[config.mk]
export PLATFORM = ihp-sg13g2
export DESIGN_NAME = alu_op_sequencer
export DESIGN_NICKNAME = d
export VERILOG_FILES = /design/src/rtl/alu_op_sequencer.sv
export SDC_FILE = /design/constraint.sdc
export NUM_CORES = 1
export LEC_CHECK = 0
export ABC_CLOCK_PERIOD_IN_PS = 1210
export BUFFER_PORTS_ARGS = -buffer_cell sg13g2_buf_2
export CORE_UTILIZATION = 33
export CTS_BUF_LIST = sg13g2_buf_4 sg13g2_buf_8 sg13g2_buf_16
export CTS_CLUSTER_DIAMETER = 40
export DETAILED_ROUTE_END_ITERATION = 8
export GPL_ROUTABILITY_DRIVEN = 1
export MAX_ROUTING_LAYER = Metal4
export PLACE_DENSITY_LB_ADDON = 0.12
export RECOVER_POWER = 50
export SYNTH_ARGS = -nofsm -noshare
export SYNTH_HDL_FRONTEND = slang
export SYNTH_SLANG_ARGS = --single-unit
[constraint.sdc]
create_clock -name clk -period 1.21 [get_ports clk]
set_input_delay 0.121 -clock clk [delete_from_list [all_inputs] [get_ports clk]]
set_output_delay 0.121 -clock clk [all_outputs]
set_load 0.1 [all_outputs]
[src/rtl/alu_op_sequencer.sv]
// Sequences an external 8-bit combinational ALU for the core. It takes one request at a time,
// runs one pass (or two for ADD16), and returns the registered result, NZCV flags and update mask.
module alu_op_sequencer #(
    parameter int unsigned DATA_W    = 8,
    parameter bit          IDLE_ZERO = 1'b1,
    parameter logic [2:0]  ALU_ADD   = 3'd0,
    parameter logic [2:0]  ALU_OR    = 3'd1,
    parameter logic [2:0]  ALU_XOR   = 3'd2,
    parameter logic [2:0]  ALU_AND   = 3'd3,
    parameter logic [2:0]  ALU_SR    = 3'd4
) (
    input  logic                  clk,
    input  logic                  resetn,
    input  logic                  req_valid,
    output logic                  req_ready,
    input  logic [2:0]            req_op,
    input  logic [2*DATA_W-1:0]   req_a,
    input  logic [2*DATA_W-1:0]   req_b,
    input  logic                  req_carry_in,
    output logic                  rsp_valid,
    input  logic                  rsp_ready,
    output logic [2*DATA_W-1:0]   rsp_result,
    output logic [3:0]            rsp_flags,
    output logic [3:0]            rsp_flag_mask,
    output logic [2:0]            alu_control,
    output logic [DATA_W-1:0]     alu_AI,
    output logic [DATA_W-1:0]     alu_BI,
    output logic                  alu_carry_in,
    input  logic [DATA_W-1:0]     alu_Y,
    input  logic                  alu_carry_out,
    input  logic                  alu_overflow
);

    localparam int unsigned WIDE_W = 2 * DATA_W;

    localparam logic [2:0] OP_ADD8  = 3'd0;
    localparam logic [2:0] OP_SUB8  = 3'd1;
    localparam logic [2:0] OP_AND   = 3'd2;
    localparam logic [2:0] OP_OR    = 3'd3;
    localparam logic [2:0] OP_XOR   = 3'd4;
    localparam logic [2:0] OP_SR    = 3'd5;
    localparam logic [2:0] OP_ADD16 = 3'd6;
    localparam logic [2:0] OP_CMP   = 3'd7;

    typedef enum logic [1:0] {
        S_IDLE    = 2'd0,
        S_EXEC_LO = 2'd1,
        S_EXEC_HI = 2'd2,
        S_RESP    = 2'd3
    } state_t;

    state_t              r_state, w_state_nxt;
    logic [2:0]          r_op, w_op_nxt;
    logic [DATA_W-1:0]   r_a_hi, w_a_hi_nxt;
    logic [DATA_W-1:0]   r_b_hi, w_b_hi_nxt;
    logic [DATA_W-1:0]   r_res_lo, w_res_lo_nxt;
    logic                r_req_ready, w_req_ready_nxt;
    logic                r_rsp_valid, w_rsp_valid_nxt;
    logic [WIDE_W-1:0]   r_rsp_result, w_rsp_result_nxt;
    logic [3:0]          r_rsp_flags, w_rsp_flags_nxt;
    logic [3:0]          r_rsp_mask, w_rsp_mask_nxt;
    logic [2:0]          r_alu_control, w_alu_control_nxt;
    logic [DATA_W-1:0]   r_alu_ai, w_alu_ai_nxt;
    logic [DATA_W-1:0]   r_alu_bi, w_alu_bi_nxt;
    logic                r_alu_cin, w_alu_cin_nxt;
    logic                w_y_zero;
    logic                w_invert_b;

    assign w_y_zero   = (alu_Y == '0);
    assign w_invert_b = (req_op == OP_SUB8) || (req_op == OP_CMP);

    // State and all output registers; reset drops any in-flight op.
    always_ff @(posedge clk or negedge resetn) begin
        if (!resetn) begin
            r_state       <= S_IDLE;
            r_op          <= OP_ADD8;
            r_a_hi        <= '0;
            r_b_hi        <= '0;
            r_res_lo      <= '0;
            r_req_ready   <= 1'b1;
            r_rsp_valid   <= 1'b0;
            r_rsp_result  <= '0;
            r_rsp_flags   <= '0;
            r_rsp_mask    <= '0;
            r_alu_control <= ALU_ADD;
            r_alu_ai      <= '0;
            r_alu_bi      <= '0;
            r_alu_cin     <= 1'b0;
        end else begin
            r_state       <= w_state_nxt;
            r_op          <= w_op_nxt;
            r_a_hi        <= w_a_hi_nxt;
            r_b_hi        <= w_b_hi_nxt;
            r_res_lo      <= w_res_lo_nxt;
            r_req_ready   <= w_req_ready_nxt;
            r_rsp_valid   <= w_rsp_valid_nxt;
            r_rsp_result  <= w_rsp_result_nxt;
            r_rsp_flags   <= w_rsp_flags_nxt;
            r_rsp_mask    <= w_rsp_mask_nxt;
            r_alu_control <= w_alu_control_nxt;
            r_alu_ai      <= w_alu_ai_nxt;
            r_alu_bi      <= w_alu_bi_nxt;
            r_alu_cin     <= w_alu_cin_nxt;
        end
    end

    // ALU drives are preloaded one edge ahead so each EXEC state sees its operands directly.
    always_comb begin
        w_state_nxt       = r_state;
        w_op_nxt          = r_op;
        w_a_hi_nxt        = r_a_hi;
        w_b_hi_nxt        = r_b_hi;
        w_res_lo_nxt      = r_res_lo;
        w_req_ready_nxt   = 1'b0;
        w_rsp_valid_nxt   = r_rsp_valid;
        w_rsp_result_nxt  = r_rsp_result;
        w_rsp_flags_nxt   = r_rsp_flags;
        w_rsp_mask_nxt    = r_rsp_mask;
        w_alu_control_nxt = ALU_ADD;
        w_alu_ai_nxt      = IDLE_ZERO ? '0 : r_alu_ai;
        w_alu_bi_nxt      = IDLE_ZERO ? '0 : r_alu_bi;
        w_alu_cin_nxt     = IDLE_ZERO ? 1'b0 : r_alu_cin;

        case (r_state)
            S_IDLE: begin
                w_req_ready_nxt = 1'b1;
                if (req_valid) begin
                    w_req_ready_nxt = 1'b0;
                    w_state_nxt     = S_EXEC_LO;
                    w_op_nxt        = req_op;
                    w_a_hi_nxt      = req_a[WIDE_W-1:DATA_W];
                    w_b_hi_nxt      = req_b[WIDE_W-1:DATA_W];
                    w_alu_ai_nxt    = req_a[DATA_W-1:0];
                    w_alu_bi_nxt    = w_invert_b ? ~req_b[DATA_W-1:0] : req_b[DATA_W-1:0];
                    case (req_op)
                        OP_AND:  begin w_alu_control_nxt = ALU_AND; w_alu_cin_nxt = 1'b0; end
                        OP_OR:   begin w_alu_control_nxt = ALU_OR;  w_alu_cin_nxt = 1'b0; end
                        OP_XOR:  begin w_alu_control_nxt = ALU_XOR; w_alu_cin_nxt = 1'b0; end
                        OP_SR:   begin w_alu_control_nxt = ALU_SR;  w_alu_cin_nxt = req_carry_in; end
                        OP_CMP:  begin w_alu_control_nxt = ALU_ADD; w_alu_cin_nxt = 1'b1; end
                        default: begin w_alu_control_nxt = ALU_ADD; w_alu_cin_nxt = req_carry_in; end
                    endcase
                end
            end
            S_EXEC_LO: begin
                w_res_lo_nxt = alu_Y;
                if (r_op == OP_ADD16) begin
                    w_state_nxt       = S_EXEC_HI;
                    w_alu_control_nxt = ALU_ADD;
                    w_alu_ai_nxt      = r_a_hi;
                    w_alu_bi_nxt      = r_b_hi;
                    w_alu_cin_nxt     = alu_carry_out;
                end else begin
                    w_state_nxt      = S_RESP;
                    w_rsp_result_nxt = (r_op == OP_CMP) ? '0 : {DATA_W'(0), alu_Y};
                    w_rsp_flags_nxt  = {alu_Y[DATA_W-1], w_y_zero, alu_carry_out, alu_overflow};
                    case (r_op)
                        OP_ADD8, OP_SUB8:      w_rsp_mask_nxt = 4'b1111;
                        OP_CMP, OP_SR:         w_rsp_mask_nxt = 4'b1110;
                        OP_AND, OP_OR, OP_XOR: w_rsp_mask_nxt = 4'b1100;
                        default:               w_rsp_mask_nxt = 4'b0010;
                    endcase
                end
            end
            S_EXEC_HI: begin
                w_state_nxt      = S_RESP;
                w_rsp_result_nxt = {alu_Y, r_res_lo};
                w_rsp_flags_nxt  = {alu_Y[DATA_W-1], w_y_zero && (r_res_lo == '0),
                                    alu_carry_out, alu_overflow};
                w_rsp_mask_nxt   = 4'b0010;
            end
            S_RESP: begin
                // First RESP cycle raises valid; result registers were loaded on the final pass.
                if (!r_rsp_valid) begin
                    w_rsp_valid_nxt = 1'b1;
                end else if (rsp_ready) begin
                    w_rsp_valid_nxt = 1'b0;
                    w_req_ready_nxt = 1'b1;
                    w_state_nxt     = S_IDLE;
                end
            end
            default: begin
                w_state_nxt     = S_IDLE;
                w_req_ready_nxt = 1'b1;
                w_rsp_valid_nxt = 1'b0;
            end
        endcase
    end

    assign req_ready     = r_req_ready;
    assign rsp_valid     = r_rsp_valid;
    assign rsp_result    = r_rsp_result;
    assign rsp_flags     = r_rsp_flags;
    assign rsp_flag_mask = r_rsp_mask;
    assign alu_control   = r_alu_control;
    assign alu_AI        = r_alu_ai;
    assign alu_BI        = r_alu_bi;
    assign alu_carry_in  = r_alu_cin;

endmodule

; Yosys cells after proc, flatten, opt, wreduce, memory -nomap -nowiden
; Index checks and enable logic that the tools add are counted.
[totals]
latchBits = 0
mem_bits_rw = 0
rom_bits = 0
output_inout_bits = 46
elab_cells = 82
ff_bits = 75
mem_count = 0
input_bits = 50
[classes]
div = 0
n_mux = 33
n_eq_ne = 20
reduce_logical = 14
order_cmp = 0
addsub = 0
n_bitwise = 1
shift = 0
mul = 0
[ops]
columns = operator, count
row1 = $mux 8, 6
row2 = $pmux 16 s2, 1
row3 = $pmux 8 s2, 2
row4 = $eq 3x3->1 const B, 7
row5 = $logic_not 8->1, 2
row6 = $mux 16, 1
row7 = $pmux 4 s2, 2
row8 = $eq 3x2->1 const B, 4
row9 = $pmux 3 s4, 1
row10 = $pmux 4 s3, 1
row11 = $mux 1, 8
row12 = $mux 4, 2
row13 = $ne 2x2->1 const B, 4
row14 = $not 8->8, 1
row15 = $pmux 2 s4, 1
row16 = $eq 3x1->1 const B, 2
row17 = $mux 2, 3
row18 = $mux 3, 2
row19 = $pmux 1 s2, 3
row20 = $reduce_or 3->1, 2
row21 = $eq 2x2->1 const B, 2
row22 = $reduce_and 2->1, 2
row23 = $reduce_or 2->1, 2
row24 = $logic_not 3->1, 1
row25 = other kinds (6), 6

; Logic depth before layout (Yosys ltp)
; Gate-level depths: netlist (run 1).
[depth]
word_depth = 5
mapped_depth = 7
depth_no_buf = 4

; Worst setup path after synthesis (run 1)
; No wires, ideal clock.
[synth_path]
path_type = flip-flop to output port
from = reg, netlist name rsp_flag_mask[2]
to = out rsp_flag_mask[3]
slack_ns = 0.207
path_buffers = 1
stages_incl_launch_ff = 2
t_arrival_ns = 0.882
required_ns = 1.089
cell_sequence = dfrbpq_1 buf_1
[synth_lines]
columns = item, line
row1 = end: declaration, 24  ; output logic [3:0] rsp_flag_mask,

; Worst setup path after layout (run 1)
[layout_path]
from = reg r_op[0]
to = reg r_state[0]
[layout_via]
elab_chain_len = 3
[layout_rtl]
columns = item, line
row1 = start: declaration, 53  ; logic [2:0] r_op, w_op_nxt;
row2 = start signal: assignment, 91  ; r_op <= w_op_nxt;
row3 = $eq 3x3->1, 147  ; if (r_op == OP_ADD16) begin
row4 = $mux 1, 147
row5 = $pmux 2 s4, 124  ; case (r_state)
row6 = end signal: assignment, 90  ; r_state <= w_state_nxt;
row7 = end: declaration, 52  ; state_t r_state, w_state_nxt;
; No other way between the ends.
; A chain may end at the register's enable or synchronous reset.

==> run metrics, run 1 <==
Detail Route Antenna Nets=0; TritonCTS Sinks=74; Power Density=1350 nW/um^2; Crit path largest cell delay=0.38 ns; Area contributors post-synth=dfrbpq_1 65%, mux2_1 9.4%, a22oi_1 4.8%; Crit Reg-Reg Endpoint=r_state[0]$_DFFE_PN0P_; placed instance area=6530 sq um; n_taps=0; Die Wd=165 microns; worst-path fanout max=4; wire length after detailed routing=11.5 mm; TNS Setup=0 ns; status=finished, violations left; post-synthesis cell type count=29; Clock Latency Late Sink=0.47 ns; number of global-route vias before repair=2700; clk buf depth=2; Port Buffers=95; starting density of the core=33.6%; area of the core=16700 sq um; Max VDD drop=26.2 mV; area of the multi-input gates=1660 sq um; clock slew at the register clock pins of the worst setup and hold paths=0.04 ns; Syn-to-layout area delta=44.3%; worst hold path startpoint=req_b[8]; Avg Vias per Cell=5.39; CTS buffer count=17; Static Leakage=602 nW; Total GRT Usage=8.39%; fin util=48.5%; Int Pwr=7.58 mW; Final Cell Area=8100 sq um; CP cell instances=nand3b_1, o21ai_1, a21oi_1, dlygate4sd3_1; WHS=0.206 ns; Critical Path RT=1.55 ns; clock share of power=26.2%; share of layout cells above drive strength 1=26.1%; Seq/Total Area, Yosys=64.5%; Mapped Cells=250; RSZ-0062 raised after global routing=no; Synth warnings=1; first-pass GRT wire length=18.0 mm; fin. max-slew vios=0; ant diodes=0; drt wl/cell=26.1 microns; WHS Endpoint=r_b_hi[0]$_DFFE_PN0P_; most frequent cell after synthesis=dfrbpq_1; sequential power share=44.4%; endpoints failing setup=0; flops & latches, synth=74; FP Rows=34; gr ovfl total=0; crit path kind=reg2reg; TritonCTS clock tree=done; startpoint types=flop; largest area contributor in the netlist=dfrbpq_1; htree depth=4; area share of the largest cell type after synthesis=64.5%; Root Buffer=buf_4; f_max=885 MHz; FILL cells=956; Reg area=3630 sq um; 1st-iter DRT viols=68; antenna violations before repair=0; Final Hold Fails=0; final worst clock skew=0.0146 ns; FF-to-FF Start=r_op[0]$_DFFE_PN0P_; DIE HEIGHT=165 microns; Tcrit/Tclk final=93.4%; Setup WS pre-CTS=0.128 ns; nets=486; Net Sw Frac=30.5%; arrival time worst endpoint=1.47 ns; worst rel slew slack=82.4%; post-CTS setup buffer count=0; post-synth net total=300; fin worst setup slack=0.0803 ns; Synth Area per Inst=22.5 sq um; final period demand of the worst path=1.13 ns; GPL Wtd Cong=0.642; worst-margin pin slew=0.441 ns; max-fanout violation count=1; dpl hpwl=8.73 mm; sw power=3.33 mW; largest net degree at the start of global routing=17; Die ar.=27400 sq um; ys flop type=dfrbpq_1; R2R setup slack=0.08 ns; max-cap check violation count=0; hold path cells=3; crit end category=flop; Post-Syn Area=5620 sq um; First-pass DRT Iterations=4; Slowest cell on crit path=dlygate4sd3_1; I/O pins=96; DRC errors left=0; via count=2371; Logic pwr share=29.4%; failing checks=max-fanout violations; Register-to-Register Path Depth=4; Synth top cells by count=74 x dfrbpq_1, 29 x mux2_1, 26 x nand2_1; type of the worst min-delay path=in2reg
==> through the flow <==
stage / power [mW] / instances
4_1_cts: 11.0 / 440
5_1_grt: 11.4 / 440
6_report: 10.9 / 440
3_3_place_gp: 8.00 / 366
2_1_floorplan: 7.40 / 250
3_5_place_dp: 8.02 / 366
==> per-layer routing <==
layer / share of wire (%) / wire, microns / global-route usage [%] / up-vias
Metal1: - / - / - / 1305
Metal2: 55 / 6300 / 15.3 / 1050
Metal3: 45 / 5140 / 9.54 / 16
Metal4: 0.54 / 62 / 0 / 0
Metal5: 0 / 0 / - / -
==> worst max-delay path: cells and delay by family, from the launching register on <==
family	cells	cell delay, ns
buffers and inverters	1	0.38
AO/OA/AOI/OAI	2	0.23
AND/OR/NAND/NOR	1	0.21
flip-flops	1	0.19
==> placed cells by master (no fill, tap or decap), types with 2 or more instances in the layout <==
cell	count
nor4_1	4
xor2_1	8
nand3_1	2
a21oi_2	2
inv_1	26
buf_2	93
nor3_1	4
buf_16	16
nor2_1	6
a22oi_1	25
a21oi_1	4
mux2_1	29
dlygate4sd3_1	51
nor2b_1	4
a221oi_1	2
nand2_1	26
a21o_1	2
nand2b_1	3
nand3b_1	2
buf_1	36
o21ai_1	13
dfrbpq_1	74
==> power by group through the flow <==
| stage | clock network, mW | registers (mW) | logic (mW) |
|---|---|---|---|
| after floorplan | 0 | 6.16 | 1.24 |
| after global placement | 0 | 4.89 | 3.12 |
| after detailed placement | 0 | 4.90 | 3.12 |
| after CTS | 2.92 | 4.86 | 3.24 |
| after global routing | 3.02 | 4.93 | 3.44 |
| final | 2.86 | 4.84 | 3.21 |
==> cell type report <==
type	count	area share, %
clock buffer	17	9.13
clock inverter	6	0.403
inverter	20	1.34
multi-input combinational	143	20.5
sequential	74	44.7
timing repair buffer	180	23.9
==> cell families after synthesis <==
kind of cell,Yosys count,synth area share (%)
buffers and inverters,33,5.85
muxes,30,9.72
DFF,74,64.5
xor gates and xnor gates,9,2.33
AOI/OAI and AO/OA,48,9.06
and+or+nand+nor,56,8.50
==> flip-flops by register name, summed over array words and instances (netlist names) <==
name           count
rsp_result        16
r_state            2
r_a_hi             8
rsp_flag_mask      3
r_b_hi             8
alu_AI             8
alu_carry_in       1
r_res_lo           8
rsp_valid          1
r_op               3
alu_control        3
alu_BI             8
req_ready          1
rsp_flags          4
==> repair_timing <==
action | 4_1_cts | 5_1_grt
resized for setup | 0 | 1
setup endpoints to repair | 0 | 1
hold endpoints to repair | 72 | 0
hold buffers | 51 | 0
==> worst max path at each step <==
| stage | startpoint | to | depth (start not counted) |
|---|---|---|---|
| 2_1_floorplan | rsp_flag_mask[2]$_DFFE_PN0P_ | rsp_flag_mask[3] | 1 |
| 3_3_place_gp | r_op[0]$_DFFE_PN0P_ | rsp_flags[1]$_DFFE_PN0P_ | 4 |
| 3_5_place_dp | r_op[0]$_DFFE_PN0P_ | rsp_flags[3]$_DFFE_PN0P_ | 4 |
| 4_1_cts | r_state[1]$_DFFE_PN0P_ | r_state[0]$_DFFE_PN0P_ | 5 |
| 5_1_grt | r_op[0]$_DFFE_PN0P_ | r_state[0]$_DFFE_PN0P_ | 4 |
| 6_report | r_op[0]$_DFFE_PN0P_ | r_state[0]$_DFFE_PN0P_ | 4 |
(Power assumes the default switching activity.)
==> run 2, diff against run 1 <==
==> constraint.sdc (replaced) <==
create_clock -name clk -period 1.21 [get_ports clk]
set_input_delay 0 -clock clk [delete_from_list [all_inputs] [get_ports clk]]
set_output_delay 0 -clock clk [all_outputs]
set_load 0.1 [all_outputs]
==> run metrics, run 2 (synthesis gave the netlist of run 1 again) <==
status=finished, violations left; failing checks=max-fanout violations; GPL Wtd Cong=0.641; type of the worst min-delay path=in2reg; WP buf/inv=2; TritonCTS Sinks=74; worst-margin pin slew=0.439 ns; TritonCTS clock tree=done; Crit path max-delay family=simple AND/OR/NAND/NOR gates; arrival time worst endpoint=1.41 ns; crit path kind=reg2reg; fin. max-slew vios=0; RSZ-0062 raised after global routing=no; htree depth=4; Power Density=1350 nW/um^2; FILL cells=955; worst rel slew slack=82.5%; starting density of the core=33.6%; FP Rows=34; f_max=932 MHz; Critical Path RT=1.55 ns; nets=487; endpoints failing setup=0; max-cap check violation count=0; DIE HEIGHT=165 microns; Static Leakage=603 nW; Placed Cells=367; n_taps=0; area of the core=16700 sq um; fin util=48.5%; Tcrit/Tclk final=88.7%; worst-path fanout max=7; Most Crowded Layer GR=Metal2; dpl hpwl=8.88 mm; Die Wd=165 microns; drt wl/cell=26.1 microns; fin worst setup slack=0.137 ns; Syn-to-layout area delta=44.3%; via count=2381; final period demand of the worst path=1.07 ns; Crit path largest cell delay=0.21 ns; Metal2 Track Usage GR=15.1%; largest net degree at the start of global routing=17; Slowest cell on crit path=nand3b_1; wire length after detailed routing=11.5 mm; Port Buffers=95; TNS Setup=0 ns; 1st-iter DRT viols=51; first-pass GRT wire length=17.8 mm; gr ovfl total=0; CTS buffer count=17; Final Hold Fails=0; crit end category=flop; DRC errors left=0; Avg Vias per Cell=5.40; ant diodes=0; First-pass DRT Iterations=4; Detail Route Antenna Nets=0; Die ar.=27400 sq um; Reg area=3630 sq um; Setup WS pre-CTS=0.126 ns; final worst clock skew=0.00246 ns; most common cell after layout, fill and taps aside=buf_2; Clock Latency Late Sink=0.45 ns; area of the multi-input gates=1660 sq um; startpoint types=flop; share of layout cells above drive strength 1=23.4%; clk buf depth=2; clock slew at the register clock pins of the worst setup and hold paths=0.03 ns; number of global-route vias before repair=2671; max reg flops=16; max-fanout violation count=1; Root Buffer=buf_4; Total GRT Usage=8.23%; post_cts resized=0; Non-Filler Instances=441; Metal3 global-route usage=9.33%; most frequent cells in the layout=80 x buf_2, 74 x dfrbpq_1, 51 x dlygate4sd3_1; GR Util Metal4=0%; Max VDD drop=8.43 mV; I/O pins=96; CP cell instances=nand3b_1, nor2_2, buf_1, a22oi_1, inv_1; antenna violations before repair=0
==> run 2: per-stage QoR <==
stage	hold slack, ns	total power, mW	instance area [sq um]
2_1_floorplan	0.0587	7.40	5620
3_3_place_gp	0.179	8.05	6540
3_5_place_dp	0.178	8.08	6540
4_1_cts	0.0788	11.0	8150
5_1_grt	0.0717	11.4	8100
6_report	0.0931	10.9	8100
==> run 2: timing repair <==
item	in CTS	in global routing
hold endpoints to repair	88	0
setup buffers	0	0
hold buffers	51	0
==> run 2: report_power, final <==
group / total (mW) / switching, mW / internal, mW
logic: 3.21 / 2.20 / 1.02
registers: 4.87 / 0.328 / 4.54
clock network: 2.83 / 0.803 / 2.03
total: 10.9 / 3.33 / 7.59
==> run 2: final timing paths <==
| check | end | slack, ns | from | depth (start not counted) |
|---|---|---|---|---|
| worst min register to register | rsp_result[3]$_DFFE_PN0P_ | 0.28 | rsp_result[3]$_DFFE_PN0P_ | 2 |
| worst max register to register | alu_AI[6]$_DFF_PN0_ | 0.14 | r_op[0]$_DFFE_PN0P_ | 5 |
| worst max-delay path | alu_AI[6]$_DFF_PN0_ | 0.14 | r_op[0]$_DFFE_PN0P_ | 5 |
| worst min-delay path | alu_control[1]$_DFF_PN0_ | 0.09 | req_op[0] | 3 |
| min in group asynchronous | alu_AI[1]$_DFF_PN0_ | 0.26 | resetn | 2 |
| max in group asynchronous | r_a_hi[7]$_DFFE_PN0P_ | 0.44 | resetn | 4 |
==> run 2: layout make-up <==
cell class | count | share of cell area [%]
clock buffer | 17 | 9.13
clock inverter | 6 | 0.403
inverter | 20 | 1.34
multi-input combinational | 143 | 20.5
sequential | 74 | 44.7
timing repair buffer | 181 | 23.9
==> run 2: worst register-to-register path, stage delays in order (launching register included) <==
cell and delay (ns):
dfrbpq_1 0.19, nand3b_1 0.21, nor2_2 0.19, buf_1 0.21, a22oi_1 0.11, inv_1 0.04
==> run 2: routing by layer <==
metal	vias to the layer above	routed length (microns)
Metal1	1300	-
Metal2	1071	6480
Metal3	10	5020
Metal4	0	30
Metal5	-	0
==> run 3, diff against run 2 <==
--- a/config.mk
+++ b/config.mk
@@ -5,9 +5,9 @@
 export SDC_FILE = /design/constraint.sdc
 export NUM_CORES = 1
 export LEC_CHECK = 0
-export ABC_CLOCK_PERIOD_IN_PS = 1210
+export ABC_CLOCK_PERIOD_IN_PS = 1400
 export BUFFER_PORTS_ARGS = -buffer_cell sg13g2_buf_2
-export CORE_UTILIZATION = 33
+export CORE_UTILIZATION = 45
 export CTS_BUF_LIST = sg13g2_buf_4 sg13g2_buf_8 sg13g2_buf_16
 export CTS_CLUSTER_DIAMETER = 40
 export DETAILED_ROUTE_END_ITERATION = 8
==> constraint.sdc (replaced) <==
create_clock -name clk -period 1.4 [get_ports clk]
set_input_delay 0 -clock clk [delete_from_list [all_inputs] [get_ports clk]]
set_output_delay 0 -clock clk [all_outputs]
set_load 0.1 [all_outputs]
==> run metrics, run 3 (synthesis gave the netlist of run 1 again) <==
worst rel slew slack=82.5%; final period demand of the worst path=1.29 ns; fin worst setup slack=0.113 ns; fin util=66.9%; drt wl/cell=25.9 microns; wire length after detailed routing=11.5 mm; Die ar.=21500 sq um; Tcrit/Tclk final=91.9%; DRC errors left=0; nets=490; Total GRT Usage=10.4%; post_cts resized=0; f_max=777 MHz; Net Sw Frac=30.4%; FILL cells=573; placed instance area=6480 sq um; startpoint types=flop; Power Density=1160 nW/um^2; CTS buffer count=17; Clock Latency Late Sink=0.46 ns; max reg flops=16; Root Buffer=buf_4; clk buf depth=2; Setup WS pre-CTS=0.228 ns; Logic pwr share=29.5%; antenna violations before repair=0; max-cap check violation count=0; WL Metal4=78 microns; Detail Route Antenna Nets=0; crit end category=flop; area of the core=12200 sq um; Final Hold Fails=0; TritonCTS clock tree=done; arrival time worst endpoint=1.63 ns; routed wire length on Metal3=4.66 mm; ant diodes=0; htree depth=4; type of the worst min-delay path=in2reg; Placed Cells=360; largest net degree at the start of global routing=17; TNS Setup=0 ns; sw power=2.87 mW; clock slew at the register clock pins of the worst setup and hold paths=0.03 ns; Slowest cell on crit path=dlygate4sd3_1; Final Cell Area=8170 sq um; first-pass GRT wire length=17.8 mm; Critical Path RT=1.74 ns; Max VDD drop=14.6 mV; fin. max-slew vios=0; Die Wd=147 microns; worst-path fanout max=6; WL Metal2=6.77 mm; via count=2433; Static Leakage=328 nW; max-fanout violation count=1; n_taps=0; worst-margin pin slew=0.440 ns; WHS=0.0917 ns; TritonCTS Sinks=74; most frequent cells in the layout=79 x buf_2, 74 x dfrbpq_1, 57 x dlygate4sd3_1; starting density of the core=46.0%; 1st-iter DRT viols=105; dpl hpwl=8.35 mm; DIE HEIGHT=147 microns; RSZ-0062 raised after global routing=no; status=finished, violations left; CP cell instances=buf_1, nand2b_1, nor2_2, a22oi_1, dlygate4sd3_1, inv_1; FP Rows=29; Int Pwr=6.59 mW; GPL Wtd Cong=0.664; clock share of power=25.8%; crit path kind=reg2reg; failing checks=max-fanout violations; Non-Filler Instances=444; Pwr Total=9.46 mW; endpoints failing setup=0; sequential power share=44.7%; I/O pins=96; final worst clock skew=0.00494 ns; Port Buffers=95; First-pass DRT Iterations=4; most common cell after layout, fill and taps aside=buf_2; number of global-route vias before repair=2598; gr ovfl total=0; Avg Vias per Cell=5.48; share of layout cells above drive strength 1=23.0%; Syn-to-layout area delta=45.4%; Crit path largest cell delay=0.40 ns
-- run 3: layout make-up --
type                    instances  area, sq um  area share [%]
multi-input cells             143         1660            20.4
repair buffers                184         2000            24.4
clock buffers                  17          740            9.06
flip-flops and latches         74         3630            44.4
clock inverters                 6         32.7           0.400
inverters                      20          109            1.33
-- run 3: final timing paths --
kind / slack (ns) / endpoint / startpoint / depth (start not counted)
max in group asynchronous: 0.68 / r_a_hi[7]$_DFFE_PN0P_ / resetn / 4
min in group asynchronous: 0.34 / alu_control[2]$_DFF_PN0_ / resetn / 3
min reg2reg: 0.28 / rsp_result[4]$_DFFE_PN0P_ / rsp_result[4]$_DFFE_PN0P_ / 2
max reg2reg: 0.11 / alu_AI[0]$_DFF_PN0_ / r_state[1]$_DFFE_PN0P_ / 6
min: 0.09 / alu_AI[5]$_DFF_PN0_ / req_a[5] / 4
max: 0.11 / alu_AI[0]$_DFF_PN0_ / r_state[1]$_DFFE_PN0P_ / 6
-- run 3: power groups by stage --
stage	Clock (mW)	Sequential [mW]	Combinational, mW
floorplan	0	5.33	1.07
global placement	0	4.25	2.63
detailed placement	0	4.27	2.66
CTS	2.48	4.24	2.82
global route	2.57	4.31	2.97
finish	2.44	4.23	2.79
-- run 3: critical path: cells and delay by family, from the launching register on --
| family | cells | cell delay [ns] |
|---|---|---|
| AOI/OAI and AO/OA | 1 | 0.10 |
| buffers and inverters | 3 | 0.56 |
| DFF | 1 | 0.22 |
| and+or+nand+nor | 2 | 0.29 |
-- run 3: what timing repair did --
action                                 in CTS  in global routing
setup buffers                               0                  4
endpoints found under the hold margin      93                  0
setup endpoints to repair                   0                  1
hold buffers                               57                  0
-- run 3: metal layers --
metal / up-vias / GRT usage [%] / part of all wire [%]
Metal1: 1310 / - / -
Metal2: 1103 / 20.3 / 59
Metal3: 20 / 10.8 / 41
Metal4: 0 / 0 / 0.68
Metal5: - / - / 0
